[src/rtl/matrix_unswap_decoder.sv]
// Inverse 5x5 lane-permutation decoder: out_line[j] = in_line[P(j)], valid/ready in and out.
// Define MATRIX_UNSWAP_PARALLEL_EN for a single-cycle combinational permute (no PERM state).
module matrix_unswap_decoder #(
  parameter int OFFSET = 3,
  parameter int CNT_W  = 8
) (
  input  logic             clk,
  input  logic             rst,
  input  logic             in_valid,
  output logic             in_ready,
  input  logic [24:0]      in_line,
  output logic             out_valid,
  input  logic             out_ready,
  output logic [24:0]      out_line,
  output logic             busy,
  output logic [CNT_W-1:0] line_count
);

  // Source coordinate for destination bit j; all mods folded into 0..4.
  function automatic logic [4:0] perm_of(input int j);
    int x, y, xx, yy, nx, ny;
    x  = j % 5;
    y  = j / 5;
    xx = (x + OFFSET) % 5;
    yy = (y + OFFSET) % 5;
    nx = (((yy - OFFSET) % 5) + 5) % 5;
    ny = (((((2 * xx) + (3 * yy)) % 5 - OFFSET) % 5) + 5) % 5;
    return 5'(5 * ny + nx);
  endfunction

  logic [4:0] p_tab [25];
  for (genvar j = 0; j < 25; j++) begin : g_tab
    assign p_tab[j] = perm_of(j);
  end

`ifdef MATRIX_UNSWAP_PARALLEL_EN
  typedef enum logic [1:0] {S_IDLE, S_HOLD} state_t;

  logic [24:0] inv_line;
  for (genvar j = 0; j < 25; j++) begin : g_inv
    assign inv_line[j] = in_line[p_tab[j]];
  end
`else
  typedef enum logic [1:0] {S_IDLE, S_PERM, S_HOLD} state_t;

  logic [24:0] src_q, src_d;
  logic [4:0]  idx_q, idx_d;
`endif

  state_t           state_q, state_d;
  logic [24:0]      dst_q, dst_d;
  logic [CNT_W-1:0] cnt_q, cnt_d;

  always_ff @(posedge clk) begin
    if (rst) begin
      state_q <= S_IDLE;
      dst_q   <= '0;
      cnt_q   <= '0;
`ifndef MATRIX_UNSWAP_PARALLEL_EN
      src_q   <= '0;
      idx_q   <= '0;
`endif
    end else begin
      state_q <= state_d;
      dst_q   <= dst_d;
      cnt_q   <= cnt_d;
`ifndef MATRIX_UNSWAP_PARALLEL_EN
      src_q   <= src_d;
      idx_q   <= idx_d;
`endif
    end
  end

  always_comb begin
    state_d   = state_q;
    dst_d     = dst_q;
    cnt_d     = cnt_q;
    in_ready  = 1'b0;
    out_valid = 1'b0;
    busy      = 1'b0;
`ifndef MATRIX_UNSWAP_PARALLEL_EN
    src_d     = src_q;
    idx_d     = idx_q;
`endif
    case (state_q)
      S_IDLE: begin
        in_ready = 1'b1;
        if (in_valid) begin
`ifdef MATRIX_UNSWAP_PARALLEL_EN
          dst_d   = inv_line;
          state_d = S_HOLD;
`else
          src_d   = in_line;
          dst_d   = '0;
          idx_d   = '0;
          state_d = S_PERM;
`endif
        end
      end
`ifndef MATRIX_UNSWAP_PARALLEL_EN
      S_PERM: begin
        busy         = 1'b1;
        dst_d[idx_q] = src_q[p_tab[idx_q]];
        idx_d        = idx_q + 5'd1;
        if (idx_q == 5'd24) begin
          idx_d   = '0;
          state_d = S_HOLD;
        end
      end
`endif
      S_HOLD: begin
        out_valid = 1'b1;
        if (out_ready) begin
          cnt_d   = cnt_q + {{(CNT_W-1){1'b0}}, 1'b1};
          state_d = S_IDLE;
        end
      end
      default: state_d = S_IDLE;
    endcase
  end

  // dst only changes on accept or during PERM, so out_line is stable through HOLD.
  assign out_line   = dst_q;
  assign line_count = cnt_q;

endmodule

[config.mk]
export PLATFORM = asap7
export DESIGN_NAME = matrix_unswap_decoder
export DESIGN_NICKNAME = d
export VERILOG_FILES = /design/src/rtl/matrix_unswap_decoder.sv
export SDC_FILE = /design/constraint.sdc
export NUM_CORES = 1
export LEC_CHECK = 0
export ABC_AREA = 1
export BUFFER_PORTS_ARGS = -buffer_cell BUFx2_ASAP7_75t_R
export CAP_MARGIN = 10
export CORE_UTILIZATION = 52
export CORNER = BC
export DETAILED_ROUTE_END_ITERATION = 10
export PLACE_DENSITY = 0.78
export SLEW_MARGIN = 20
export SYNTH_ARGS = -nofsm -noshare
export SYNTH_HDL_FRONTEND = slang
export SYNTH_SLANG_ARGS = --single-unit
[constraint.sdc]
# times in ps, capacitances in fF
create_clock -name clk -period 290 [get_ports clk]
set_clock_uncertainty 10 [all_clocks]
set_input_delay 29 -clock clk [delete_from_list [all_inputs] [get_ports clk]]
set_output_delay 29 -clock clk [all_outputs]
set_load 2 [all_outputs]
### After elaboration in Yosys (flattened, before gate mapping)

Memory sizes are Yosys's and may differ from the RTL's.
Cells that the tools add are included.

* add/subtract/negate cells: 2
* order comparisons: 4
* equal/unequal tests: 6
* mux-type cells: 19
* bitwise operators: 1
* reductions and logical operators: 7

Operator list (count)
* $pmux 25 s2: 1
* $bwmux 25: 1
* $mux 25: 1
* $mux 5: 4
* $lt 5x6->1 const B: 2
* $pmux 5 s2: 1
* $add 8x1->8 const B: 1
* $ge 6x6->1 const B: 1
* $mux 2: 3
* $ne 2x2->1 const B: 3
* $not 5->6: 1
* $pmux 2 s3: 1
* $reduce_and 2->1: 3
* $add 5x1->5 const B: 1
* $bmux 1 s5: 1
* $demux 1 s5: 1
* $eq 5x5->1 const B: 1
* $ge 5x1->1 const B: 1
* $mux 1: 5
* $reduce_and 3->1: 1
* $eq 2x1->1 const B: 1
* $eq 2x2->1 const B: 1
* $logic_not 2->1: 1
* $reduce_bool 2->1: 1
* $logic_and 1x1->1: 1

* register bits after elaboration: 65
* bits in read-only memories: 160
* input bits: 29
* memories: 1

Memories
* (no name shown): words 32, bits a word 5, rd ports 1, clocked after Yosys merged registers in 0, wr ports 0, RTL line 103 `dst_d[idx_q] = src_q[p_tab[idx_q]];`

### Logic depth before layout (Yosys ltp)

Gate-level depths: netlist of run 1.

* depth after elaboration: 8
* gate-level depth with buffers: 16
* gate-level depth less buffers: 13

### Worst setup path after synthesis of run 1

OpenSTA, ideal clock, no wires.

* kind: register to register
* from: reg idx_q[1]
* to: reg dst_q[21] (netlist: out_line[21])
* arrival: 255.7 ps
* data required time: 264.7 ps
* setup slack: 9.0 ps
* cell stages (with the launch flop): 15
* period minus slack after synthesis: 281.0 ps
* cell sequence: DFFHQNx1 > BUFx6f > OAI21x1 > NAND3x2 > NAND2x2 > INVx4 > NOR2x1 > OAI21x1 > NAND3x1 > NAND2x1 > AOI21x1 > BUFx6f > INVx8 > BUFx12f > AOI21x1

* longest elaborated chain between the ends: 8
* elaborated cells on any way between the ends: 13

Ends and longest elaborated chain
* start, declared: RTL line 47 `logic [4:0] idx_q, idx_d;`
* start signal, assigned: RTL line 69 `idx_q <= idx_d;`
* $not 5->6 (not written as such): RTL line 103
* $mem_v2 32x5
* $mux 5 (not written as such) (2 in series): RTL line 103
* $bmux 1 s5: RTL line 103
* $mux 1 (not written as such): RTL line 103
* $bwmux 25 *: RTL line 103
* $pmux 25 s2 *: RTL line 85 `case (state_q)`
* end signal, assigned: RTL line 65 `dst_q <= dst_d;`
* end, declared: RTL line 51 `logic [24:0] dst_q, dst_d;`

Mark *: on every way between the ends. The rest lies on a longest branch, timed or not. The select of a mux whose other input is x is not followed.
A chain may end at the register's enable or synchronous reset.

### Worst setup path after layout of run 1

* from: reg idx_q[0]
* to: reg dst_q[1] (netlist: out_line[1])

The elaborated chain is that of the path after synthesis.

==> impl_metrics.prom, run 1 <==
# TYPE chip_impl_metric gauge
chip_impl_metric{name="maxSlewHeadroom",unit=""} 0.612
chip_impl_info{name="worstHoldPathType",value="in -> reg"} 1
chip_impl_info{name="crit-reg2reg-launch",value="idx_q[0]$_SDFFE_PP0P_"} 1
chip_impl_metric{name="diodes_inserted",unit=""} 0
chip_impl_info{name="ctsRootBufferMaster",value="BUFx2"} 1
chip_impl_metric{name="synth.ff_latch_count",unit=""} 65
chip_impl_metric{name="worstSkewPairLatency",unit="ps"} 47
chip_impl_metric{name="worstHoldPathCells",unit=""} 4
chip_impl_metric{name="pwr-share-clk",unit=""} 0.284
chip_impl_metric{name="dieArea",unit="um^2"} 155
chip_impl_metric{name="first_global_vias",unit=""} 4196
chip_impl_info{name="timing.hold.worst.start",value="in_valid"} 1
chip_impl_metric{name="layout_min_cycle_time",unit="ps"} 281
chip_impl_metric{name="final-hold-violation-count",unit=""} 0
chip_impl_metric{name="final_min_period_over_clock_period",unit=""} 0.971
chip_impl_metric{name="share_seq_of_total_power",unit=""} 0.451
chip_impl_info{name="hold_end",value="out_line[24]$_SDFFE_PP0P_"} 1
chip_impl_metric{name="postSynth.asyncResetShare",unit=""} 0
chip_impl_metric{name="io_pins",unit=""} 65
chip_impl_metric{name="worst_setup_hold_path_clk_slew",unit="ps"} 23
chip_impl_metric{name="die_width",unit="um"} 12.4
chip_impl_metric{name="final_max_slew_viol_count",unit=""} 0
chip_impl_metric{name="detail_route.drc_violations",unit=""} 0
chip_impl_metric{name="timing.critical_path.arrival",unit="ps"} 308
chip_impl_metric{name="drtIter0Drc",unit=""} 35
chip_impl_metric{name="ctsLongestPathBuffers",unit=""} 2
chip_impl_metric{name="route.antenna.remaining_nets",unit=""} 0
chip_impl_metric{name="seq_area_frac_synth",unit=""} 0.335
chip_impl_info{name="rsz0062_at_grt",value="false"} 1
chip_impl_metric{name="syn_area",unit="um^2"} 56.6
chip_impl_metric{name="largest_net_degree_at_the_start_of_global_routing",unit=""} 56
chip_impl_metric{name="finish.net_count",unit=""} 618
chip_impl_info{name="worstSetupEndpointType",value="flop"} 1
chip_impl_metric{name="max-cap-violations",unit=""} 0
chip_impl_metric{name="globalRouteOverflowTotal",unit=""} 0
chip_impl_metric{name="initial_core_util",unit=""} 0.532
chip_impl_metric{name="finalSetupTns",unit="ps"} 0
chip_impl_metric{name="cts_inserted_buffers",unit=""} 9
chip_impl_metric{name="grt_pass1_wl",unit="um"} 1760
chip_impl_metric{name="worst-r2r-setup-slack",unit="ps"} 9
chip_impl_metric{name="post_synth.cell_area_avg",unit="um^2"} 0.120
chip_impl_metric{name="p_r_area_growth_vs_syn",unit="%"} 19.8
chip_impl_info{name="cts_tree",value="built"} 1
chip_impl_metric{name="port_buffers",unit=""} 64
chip_impl_info{name="synth_area_leader_cell",value="DFFHQNx1"} 1
chip_impl_info{name="ys_top_cells_by_area",value="DFFHQNx1 (33%), AOI21x1 (11%), NAND2x1 (8.7%)"} 1
chip_impl_metric{name="track_usage",unit=""} 0.0875
chip_impl_metric{name="timing.final.setup_violations",unit=""} 0
chip_impl_metric{name="totalPowerFinal",unit="uW"} 823
chip_impl_info{name="outcome",value="finished, final reports clean"} 1
chip_impl_metric{name="finalWirelength",unit="um"} 1040
chip_impl_metric{name="worstPathMaxFanout",unit=""} 16
chip_impl_info{name="setup.worst_path.start_class",value="flop"} 1
chip_impl_metric{name="reg2regPathDepth",unit=""} 12
chip_impl_metric{name="power.switching",unit="uW"} 265
chip_impl_metric{name="worst_slew_pin_slew",unit="ps"} 124
chip_impl_metric{name="avgViaCountPerCell",unit=""} 6.29
chip_impl_info{name="yosys_most_used_dff",value="DFFHQNx1"} 1
chip_impl_metric{name="max_freq",unit="MHz"} 3550
chip_impl_metric{name="ir_drop",unit="uV"} 4750
chip_impl_metric{name="post_drt_wl_per_cell",unit="um"} 1.55
chip_impl_metric{name="powerDensity",unit="nW/um^2"} 12100
chip_impl_metric{name="drtPass1Iterations",unit=""} 4
chip_impl_metric{name="floorplan.die.height",unit="um"} 12.4
chip_impl_metric{name="cp.required",unit="ps"} 317
chip_impl_metric{name="power.combinational.fraction",unit=""} 0.266
chip_impl_info{name="worstReg2RegEnd",value="out_line[1]$_SDFFE_PP0P_"} 1
chip_impl_metric{name="clock_sink_count",unit=""} 65
chip_impl_metric{name="sw_frac_of_total",unit=""} 0.322
chip_impl_metric{name="dp_hpwl",unit="um"} 754
chip_impl_metric{name="synthDominantCellAreaShare",unit=""} 0.335
chip_impl_metric{name="row_count",unit=""} 38
chip_impl_metric{name="core",unit="um^2"} 106
chip_impl_metric{name="internal_power",unit="uW"} 558
chip_impl_metric{name="ratio_of_cells_with_drive_above_1_in_the_final_layout",unit=""} 0.377
chip_impl_info{name="critPathKind",value="reg -> reg"} 1
chip_impl_metric{name="power.static_leakage",unit="nW"} 43.1
chip_impl_metric{name="syn_inst",unit=""} 472
chip_impl_metric{name="synth-warning-count",unit=""} 1
chip_impl_metric{name="synth_nets",unit=""} 501
chip_impl_metric{name="post_synthesis_cell_type_count",unit=""} 31
chip_impl_metric{name="cts_htree_levels",unit=""} 3
chip_impl_metric{name="detailroute.via_count",unit=""} 4212
chip_impl_metric{name="place_congestion",unit=""} 0.642
[flip-flops by register name, indices dropped and copies added, names as in the netlist]
register and count:
out_line 25, src_q 25, line_count 8, idx_q 5
state_q 2
[cells in the mapped netlist, types with 3 or more instances]
cell and instances:
AND2x2 13, AND3x1 17, AO21x1 24, AOI21x1 54, BUFx2 12, BUFx6f 6
DFFHQNx1 65, INVx1 66, INVx4 3, NAND2x1 56, NAND2x2 5, NAND3x1 9
NOR2x1 46, NOR2x2 4, OA21x2 48, OAI21x1 20, OR3x1 9
[through the flow]
stage,util,instances,area (um^2),hold slack (ps),worst slack (ps)
after floorplan,-,472,56.6,24.6,9.01
after global placement,0.588,603,62.6,33.7,15.8
after detailed placement,0.588,603,62.6,34.1,13.4
after CTS,0.638,670,67.8,4.49,12.4
after global routing,0.638,670,67.9,4.90,0.203
final,0.638,670,67.9,6.24,8.50
[power groups by stage]
stage | Clock [mW] | Sequential, mW | Combinational, mW
final | 0.234 | 0.371 | 0.219
after floorplan | 0 | 0.384 | 0.187
after detailed placement | 0 | 0.385 | 0.203
after CTS | 0.234 | 0.371 | 0.218
after global routing | 0.245 | 0.372 | 0.228
after global placement | 0 | 0.385 | 0.202
[cell usage in the layout (no fill, tap or decap), types with 2 or more instances in the layout]
master / synthesis / layout
AND2x2: 13 / 13
AND3x1: 17 / 17
AO21x1: 24 / 24
AO32x1: 2 / 2
AOI21x1: 54 / 54
BUFx12: 0 / 2
BUFx2: 12 / 127
BUFx3: 1 / 8
BUFx6f: 6 / 4
DFFHQNx1: 65 / 65
INVx1: 66 / 65
INVx2: 1 / 2
INVx4: 3 / 3
NAND2x1: 56 / 56
NAND2x2: 5 / 5
NAND3x1: 9 / 9
NOR2x1: 46 / 46
NOR2x2: 4 / 4
OA21x2: 48 / 48
OAI21x1: 20 / 20
OR3x1: 9 / 9
[kinds of logic after synthesis]
logic type                after synthesis  synth area share
DFF                                    65             0.335
buffers and inverters                  93            0.0999
AOI/OAI and AO/OA                     148             0.280
xor gates and xnor gates                2           0.00592
and+or+nand+nor                       164             0.279
[worst max path at each step]
stage | slack [ps] | to | start | cells past startpoint
global route | 0.2 | out_line[9]$_SDFFE_PP0P_ | idx_q[0]$_SDFFE_PP0P_ | 12
global placement | 16 | out_line[0]$_SDFFE_PP0P_ | idx_q[1]$_SDFFE_PP0P_ | 13
finish | 9 | out_line[1]$_SDFFE_PP0P_ | idx_q[0]$_SDFFE_PP0P_ | 12
floorplan | 9 | out_line[21]$_SDFFE_PP0P_ | idx_q[1]$_SDFFE_PP0P_ | 14
detailed placement | 13 | out_line[0]$_SDFFE_PP0P_ | idx_q[0]$_SDFFE_PP0P_ | 12
CTS | 12 | out_line[0]$_SDFFE_PP0P_ | idx_q[0]$_SDFFE_PP0P_ | 12
[what timing repair did]
action	in CTS	in global routing
endpoints found under the setup margin	0	16
gates resized for setup	0	1
setup buffers	0	0
endpoints found under the hold margin	26	0
hold buffers	51	0
[routing by layer]
layer	wire, um	share of wire	track usage	vias up
M1	-	-	-	1751
M2	386	0.37	0.181	2237
M3	518	0.50	0.179	166
M4	80	0.077	0.0282	58
M5	53	0.051	0.0403	0
M6	0	0	0	0
M7	0	0	0	-
[layout make-up]
type,instances,area (um^2)
Clock buffer,15,1.46
Clock inverter,1,0.0729
Fill cell,592,38.5
Inverter,72,3.47
Multi-Input combinational cell,314,32.0
Sequential cell,65,19.0
Tap cell,76,2.22
Timing Repair Buffer,127,9.67
[critical path, stage by stage (launching register included)]
cell and delay [ps]:
DFFHQNx1 44, INVx1 25, NOR2x2 16, NAND2x2 19, NAND2x1 14, NAND3x1 36, OAI21x1 17, NAND3x1 15
NAND2x1 9, AOI21x1 11, BUFx6f 19, INVx8 12, AOI21x1 12
(Power assumes the default switching activity.)
==> run 2: changes to the inputs <==
CORE_UTILIZATION = 45   (was 52)
PLACE_DENSITY = 0.69   (was 0.78)
==> run 2 against run 1 <==
Register-to-register slack barely moved. Global-route usage fell by 0.97 points. Utilization fell by 8.4 points. Clock power fell by 7%. Sequential share of layout area fell by 0.26 points. Critical path depth rose by 2. First-iteration DRC count rose by 110%. Hold slack got worse by 3.1 ps. Final area rose by 1.0%. Largest cell class unchanged. Highest routed layer unchanged.
==> impl_metrics.prom, run 2 (synthesis gave the netlist of run 1 again) <==
# TYPE chip_impl_metric gauge
chip_impl_metric{name="max_freq",unit="MHz"} 3550
chip_impl_metric{name="worstPathMaxFanout",unit=""} 16
chip_impl_info{name="worstHoldPathType",value="in -> reg"} 1
chip_impl_metric{name="max-cap-violations",unit=""} 0
chip_impl_metric{name="initial_core_util",unit=""} 0.458
chip_impl_info{name="layout_common_cells",value="BUFx2 (115), DFFHQNx1 (64), INVx1 (63)"} 1
chip_impl_metric{name="post_drt_wl_per_cell",unit="um"} 1.55
chip_impl_metric{name="globalRouteOverflowTotal",unit=""} 0
chip_impl_metric{name="first_global_vias",unit=""} 4010
chip_impl_metric{name="use_m4",unit=""} 0.0228
chip_impl_metric{name="maxSlewHeadroom",unit=""} 0.693
chip_impl_metric{name="clock_sink_count",unit=""} 65
chip_impl_metric{name="finish.net_count",unit=""} 624
chip_impl_metric{name="worstSkewPairLatency",unit="ps"} 46
chip_impl_metric{name="worst-r2r-setup-slack",unit="ps"} 8
chip_impl_metric{name="finalWirelength",unit="um"} 1050
chip_impl_metric{name="ctsLongestPathBuffers",unit=""} 2
chip_impl_metric{name="power.static_leakage",unit="nW"} 43.8
chip_impl_info{name="critical_path.slowest_cell",value="DFFHQNx2"} 1
chip_impl_metric{name="worst_setup_hold_path_clk_slew",unit="ps"} 16
chip_impl_metric{name="largest_net_degree_at_the_start_of_global_routing",unit=""} 38
chip_impl_metric{name="biggest_cell_delay_along_the_critical_path",unit="ps"} 57
chip_impl_metric{name="placed_standard_cell_area",unit="um^2"} 62.9
chip_impl_metric{name="place_congestion",unit=""} 0.622
chip_impl_metric{name="io_pins",unit=""} 65
chip_impl_metric{name="dieArea",unit="um^2"} 175
chip_impl_info{name="ordered_list_of_cells_on_the_worst_path",value="INVx5, OAI21x1, INVx2, NAND2x1, NAND2x1, INVx1, NOR2x2, NAND2x1, NAND3x1, AOI21x1, AOI21x1, BUFx6f, INVx8, AOI21x1"} 1
chip_impl_info{name="worstSetupEndpointType",value="flop"} 1
chip_impl_info{name="globalRoute.busiestLayer",value="M2"} 1
chip_impl_metric{name="fillers",unit=""} 675
chip_impl_info{name="outcome",value="finished, final reports clean"} 1
chip_impl_metric{name="final_min_period_over_clock_period",unit=""} 0.972
chip_impl_metric{name="diodes_inserted",unit=""} 0
chip_impl_info{name="setup.worst_path.start_class",value="flop"} 1
chip_impl_metric{name="final-hold-violation-count",unit=""} 0
chip_impl_metric{name="cp.required",unit="ps"} 316
chip_impl_metric{name="finalInstanceArea",unit="um^2"} 68.6
chip_impl_metric{name="row_count",unit=""} 41
chip_impl_metric{name="core",unit="um^2"} 124
chip_impl_metric{name="detailroute.via_count",unit=""} 4177
chip_impl_metric{name="final_max_slew_viol_count",unit=""} 0
chip_impl_metric{name="track_usage",unit=""} 0.0777
chip_impl_metric{name="port_buffers",unit=""} 64
chip_impl_metric{name="dp_hpwl",unit="um"} 775
chip_impl_metric{name="drtIter0Drc",unit=""} 73
chip_impl_metric{name="layout_min_cycle_time",unit="ps"} 282
chip_impl_metric{name="floorplan.die.height",unit="um"} 13.2
chip_impl_metric{name="cts_inserted_buffers",unit=""} 9
chip_impl_metric{name="cts_htree_levels",unit=""} 3
chip_impl_metric{name="powerDensity",unit="nW/um^2"} 11800
chip_impl_metric{name="timing.final.setup_violations",unit=""} 0
chip_impl_metric{name="gr-usage-m3",unit=""} 0.158
chip_impl_info{name="ctsRootBufferMaster",value="BUFx4"} 1
chip_impl_metric{name="ratio_of_cells_with_drive_above_1_in_the_final_layout",unit=""} 0.389
chip_impl_metric{name="worst_slew_pin_slew",unit="ps"} 98.1
chip_impl_metric{name="drtPass1Iterations",unit=""} 4
chip_impl_metric{name="detail_route.drc_violations",unit=""} 0
chip_impl_metric{name="m2_usage",unit=""} 0.168
chip_impl_info{name="final_common_cell",value="BUFx2"} 1
chip_impl_metric{name="ir_drop",unit="uV"} 4520
chip_impl_metric{name="route.antenna.remaining_nets",unit=""} 0
chip_impl_metric{name="timing.critical_path.arrival",unit="ps"} 308
chip_impl_metric{name="hold_ws",unit="ps"} 3.09
chip_impl_info{name="critPathKind",value="reg -> reg"} 1
chip_impl_metric{name="die_width",unit="um"} 13.2
chip_impl_metric{name="p_r_area_growth_vs_syn",unit="%"} 21.1
chip_impl_info{name="cts_tree",value="built"} 1
chip_impl_metric{name="avgViaCountPerCell",unit=""} 6.15
chip_impl_metric{name="final_core_utilization",unit=""} 0.554
chip_impl_metric{name="grt_pass1_wl",unit="um"} 1790
-- run 2: cell types whose count changed in the layout (fill, tap and decap cells not counted), sizes merged --
cell	before	now
INV	73	72
BUF	142	146
-- run 2: critical path: cells and delay by family (launching register included) --
family,cells,cell delay (ps)
buffers and inverters,5,73
AND/OR/NAND/NOR,5,69
flip-flops,1,57
AO/OA/AOI/OAI,4,52
-- run 2: metrics by stage --
step / std cells / TNS [ps] / power (mW) / setup slack [ps]
global placement: 612 / 0 / 0.588 / 9.23
detailed placement: 612 / 0 / 0.590 / 5.02
floorplan: 472 / 0 / 0.571 / 9.01
finish: 679 / 0 / 0.812 / 8.10
CTS: 675 / 0 / 0.814 / 4.72
global route: 679 / -0.639 / 0.838 / -0.313
-- run 2: final cells by class --
type | instances | area [um^2] | area share
Clock buffer | 13 | 1.34 | 0.0196
Inverter | 72 | 3.50 | 0.0510
Tap cell | 82 | 2.39 | 0.0349
Timing Repair Buffer | 133 | 10.1 | 0.148
Multi-Input combinational cell | 314 | 32.2 | 0.470
Sequential cell | 65 | 19.0 | 0.277
-- run 2: path summary, 6_finish.rpt --
kind                         startpoint                    endpoint  depth (start not counted)
max               idx_q[2]$_SDFFE_PP0P_    out_line[1]$_SDFFE_PP0P_                         14
min reg2reg  line_count[7]$_SDFFE_PP0P_  line_count[7]$_SDFFE_PP0P_                          2
max reg2reg       idx_q[2]$_SDFFE_PP0P_    out_line[1]$_SDFFE_PP0P_                         14
min                           out_ready  line_count[0]$_SDFFE_PP0P_                          3
-- run 2: what timing repair did --
item / CTS / global route
gates resized for setup: 0 / 8
endpoints found under the hold margin: 25 / 0
hold buffers: 50 / 0
endpoints found under the setup margin: 0 / 25
setup buffers: 0 / 4
-- run 2: power by group --
part           internal [mW]  switching [mW]  leakage (nW)
sequential             0.362          0.0119          10.7
combinational         0.0902           0.131          32.2
clock                  0.103           0.114         0.989
total                  0.555           0.257          43.8
-- run 2: metal layers --
layer / routed length (um) / vias to the layer above
M6: 0 / 0
M2: 406 / 2186
M1: - / 1757
M5: 38 / 0
M3: 525 / 188
M7: 0 / -
M4: 82 / 46
==> run 3: changes to the inputs <==
BUFFER_PORTS_ARGS = unset   (was -buffer_cell BUFx2_ASAP7_75t_R)
DONT_BUFFER_PORTS = 1   (was unset)
PLACE_DENSITY = unset   (was 0.69)
==> run 3 against run 2 <==
Global-route usage is 0.17 points higher. Clock-buffer cell count is 3 higher. Cell count is 4.4% lower. Sequential cell count stayed put. Register-to-register slack hardly changed. Final area is 1.9% lower. Utilization is 1.1 points lower. Via count is 3.1% lower. Sequential share of layout area is 0.54 points higher. Combinational power is 3% higher. Largest power group unchanged.
==> impl_metrics.prom, run 3 (synthesis gave the netlist of run 1 again) <==
# TYPE chip_impl_metric gauge
chip_impl_metric{name="cts_htree_levels",unit=""} 3
chip_impl_metric{name="finalWorstSetupSlack",unit="ps"} 7.80
chip_impl_metric{name="initial_core_util",unit=""} 0.458
chip_impl_metric{name="grt_pass1_wl",unit="um"} 1800
chip_impl_metric{name="power.switching",unit="uW"} 266
chip_impl_metric{name="drtPass1Iterations",unit=""} 4
chip_impl_metric{name="cp.required",unit="ps"} 317
chip_impl_metric{name="drtIter0Drc",unit=""} 70
chip_impl_info{name="globalRoute.busiestLayer",value="M2"} 1
chip_impl_info{name="outcome",value="finished, final reports clean"} 1
chip_impl_info{name="final_common_cell",value="BUFx2"} 1
chip_impl_metric{name="detail_route.drc_violations",unit=""} 0
chip_impl_metric{name="worstSkewPairLatency",unit="ps"} 46
chip_impl_metric{name="use_m4",unit=""} 0.0269
chip_impl_metric{name="row_count",unit=""} 41
chip_impl_metric{name="first_global_vias",unit=""} 3939
chip_impl_metric{name="worst_setup_hold_path_clk_slew",unit="ps"} 17
chip_impl_metric{name="largest_net_degree_at_the_start_of_global_routing",unit=""} 56
chip_impl_metric{name="share_seq_of_total_power",unit=""} 0.413
chip_impl_metric{name="ir_drop",unit="uV"} 5190
chip_impl_info{name="cp_common_cell",value="AOI21x1"} 1
chip_impl_metric{name="port_buffers",unit=""} 0
chip_impl_metric{name="ctsLongestPathBuffers",unit=""} 2
chip_impl_metric{name="final_min_period_over_clock_period",unit=""} 0.973
chip_impl_metric{name="powerDensity",unit="nW/um^2"} 13500
chip_impl_metric{name="worstPathMaxFanout",unit=""} 16
chip_impl_metric{name="pwr-share-clk",unit=""} 0.336
chip_impl_metric{name="clock_sink_count",unit=""} 65
chip_impl_metric{name="finalSetupTns",unit="ps"} 0
chip_impl_metric{name="biggest_cell_delay_along_the_critical_path",unit="ps"} 48
chip_impl_metric{name="fillers",unit=""} 670
chip_impl_metric{name="hold_ws",unit="ps"} 1.74
chip_impl_metric{name="sw_frac_of_total",unit=""} 0.294
chip_impl_metric{name="cts_inserted_buffers",unit=""} 9
chip_impl_metric{name="track_usage",unit=""} 0.0794
chip_impl_metric{name="critical_path.n_buffers_inverters",unit=""} 4
chip_impl_metric{name="totalPowerFinal",unit="uW"} 905
chip_impl_metric{name="max-cap-violations",unit=""} 0
chip_impl_metric{name="place_congestion",unit=""} 0.598
chip_impl_metric{name="dp_hpwl",unit="um"} 772
chip_impl_metric{name="ratio_of_cells_with_drive_above_1_in_the_final_layout",unit=""} 0.360
chip_impl_metric{name="core",unit="um^2"} 124
chip_impl_metric{name="max_freq",unit="MHz"} 3540
chip_impl_info{name="layout_common_cells",value="BUFx2 (82), DFFHQNx1 (64), INVx1 (62)"} 1
chip_impl_metric{name="m2_usage",unit=""} 0.169
chip_impl_metric{name="layout_min_cycle_time",unit="ps"} 282
chip_impl_info{name="worstSetupEndpointType",value="flop"} 1
chip_impl_metric{name="final-hold-violation-count",unit=""} 0
chip_impl_metric{name="diodes_inserted",unit=""} 0
chip_impl_metric{name="io_pins",unit=""} 65
chip_impl_metric{name="placed_standard_cell_area",unit="um^2"} 58.2
chip_impl_metric{name="power.combinational.fraction",unit=""} 0.251
chip_impl_info{name="cts_tree",value="built"} 1
chip_impl_metric{name="finalInstanceArea",unit="um^2"} 67.2
chip_impl_metric{name="finish.net_count",unit=""} 591
chip_impl_metric{name="route.antenna.remaining_nets",unit=""} 0
chip_impl_metric{name="timing.critical_path.arrival",unit="ps"} 310
chip_impl_metric{name="final_max_slew_viol_count",unit=""} 0
chip_impl_metric{name="maxSlewHeadroom",unit=""} 0.563
chip_impl_metric{name="post-place-cells",unit=""} 546
chip_impl_metric{name="p_r_area_growth_vs_syn",unit="%"} 18.7
chip_impl_info{name="critPathKind",value="reg -> reg"} 1
chip_impl_info{name="worstHoldPathType",value="in -> reg"} 1
chip_impl_metric{name="post_drt_wl_per_cell",unit="um"} 1.68
chip_impl_metric{name="gr-usage-m3",unit=""} 0.165
chip_impl_info{name="ctsRootBufferMaster",value="BUFx4"} 1
chip_impl_metric{name="dieArea",unit="um^2"} 175
chip_impl_metric{name="avgViaCountPerCell",unit=""} 6.24
chip_impl_metric{name="internal_power",unit="uW"} 639
chip_impl_metric{name="pre_cts_ws",unit="ps"} 4.29
chip_impl_metric{name="timing.final.setup_violations",unit=""} 0
chip_impl_metric{name="finalWirelength",unit="um"} 1090
chip_impl_metric{name="final_core_utilization",unit=""} 0.543
chip_impl_metric{name="die_width",unit="um"} 13.2
chip_impl_info{name="critical_path.slowest_cell",value="DFFHQNx1"} 1
chip_impl_metric{name="stdcell_count",unit=""} 649
chip_impl_info{name="path_delay_family",value="compound AO/OA/AOI/OAI gates"} 1
chip_impl_metric{name="floorplan.die.height",unit="um"} 13.2
chip_impl_metric{name="detailroute.via_count",unit=""} 4047
chip_impl_info{name="ordered_list_of_cells_on_the_worst_path",value="BUFx6f, XNOR2x1, INVx2, OAI21x1, OAI21x1, NOR2x2, AO21x1, AOI21x1, NAND2x1, AOI21x1, BUFx6f, INVx8, AOI21x1"} 1
chip_impl_info{name="setup.worst_path.start_class",value="flop"} 1
chip_impl_metric{name="power.static_leakage",unit="nW"} 43.3
chip_impl_metric{name="globalRouteOverflowTotal",unit=""} 0
chip_impl_metric{name="worst_slew_pin_slew",unit="ps"} 140
==> run 3: cell types whose count changed in the layout (fill, tap and decap cells not counted) <==
cell,before,now
NAND2x2,5,6
BUFx24,0,1
BUFx4f,3,1
INVx2,4,5
BUFx12,0,2
INVx1,63,62
BUFx3,16,15
BUFx2,115,82
NAND2x1,56,55
BUFx6f,3,6
==> run 3: repair_timing <==
item,4_1_cts,5_1_grt
hold buffers,78,0
hold endpoints to repair,44,0
resized for setup,0,9
endpoints found under the setup margin,0,25
setup buffers,0,9
==> run 3: power groups by stage <==
stage / Sequential, mW / Combinational (mW) / Clock, mW
after CTS: 0.374 / 0.223 / 0.307
after floorplan: 0.384 / 0.187 / 0
after global routing: 0.374 / 0.237 / 0.317
final: 0.374 / 0.227 / 0.304
after global placement: 0.385 / 0.187 / 0
after detailed placement: 0.385 / 0.188 / 0
==> run 3: layer usage <==
metal / up-vias / wire, um
M6: 0 / 0
M1: 1695 / -
M2: 2136 / 434
M3: 168 / 550
M7: - / 0
M5: 0 / 43
M4: 48 / 64
==> run 3: area by class of cell <==
| class | instances | area [um^2] | area share |
|---|---|---|---|
| flip-flops and latches | 65 | 19.0 | 0.282 |
| repair buffers | 100 | 7.99 | 0.119 |
| well taps | 82 | 2.39 | 0.0356 |
| multi-input cells | 314 | 32.3 | 0.480 |
| clock buffers | 16 | 2.11 | 0.0314 |
| inverters | 72 | 3.51 | 0.0523 |
==> run 3: path summary, 6_finish.rpt <==
| path | cells after the start | to | slack [ps] | from |
|---|---|---|---|---|
| worst min-delay path | 4 | state_q[1]$_SDFFE_PP0P_ | 2 | out_ready |
| worst max register to register | 13 | out_line[4]$_SDFFE_PP0P_ | 8 | idx_q[0]$_SDFFE_PP0P_ |
| worst max-delay path | 13 | out_line[4]$_SDFFE_PP0P_ | 8 | idx_q[0]$_SDFFE_PP0P_ |
| worst min register to register | 2 | line_count[7]$_SDFFE_PP0P_ | 35 | line_count[7]$_SDFFE_PP0P_ |
==> run 3: worst register-to-register path, stage by stage, from the launching register on <==
cell,delay (ps)
DFFHQNx1,48
BUFx6f,23
XNOR2x1,26
INVx2,13
OAI21x1,12
OAI21x1,15
NOR2x2,21
AO21x1,22
AOI21x1,10
NAND2x1,9
AOI21x1,12
BUFx6f,20
INVx8,15
AOI21x1,17
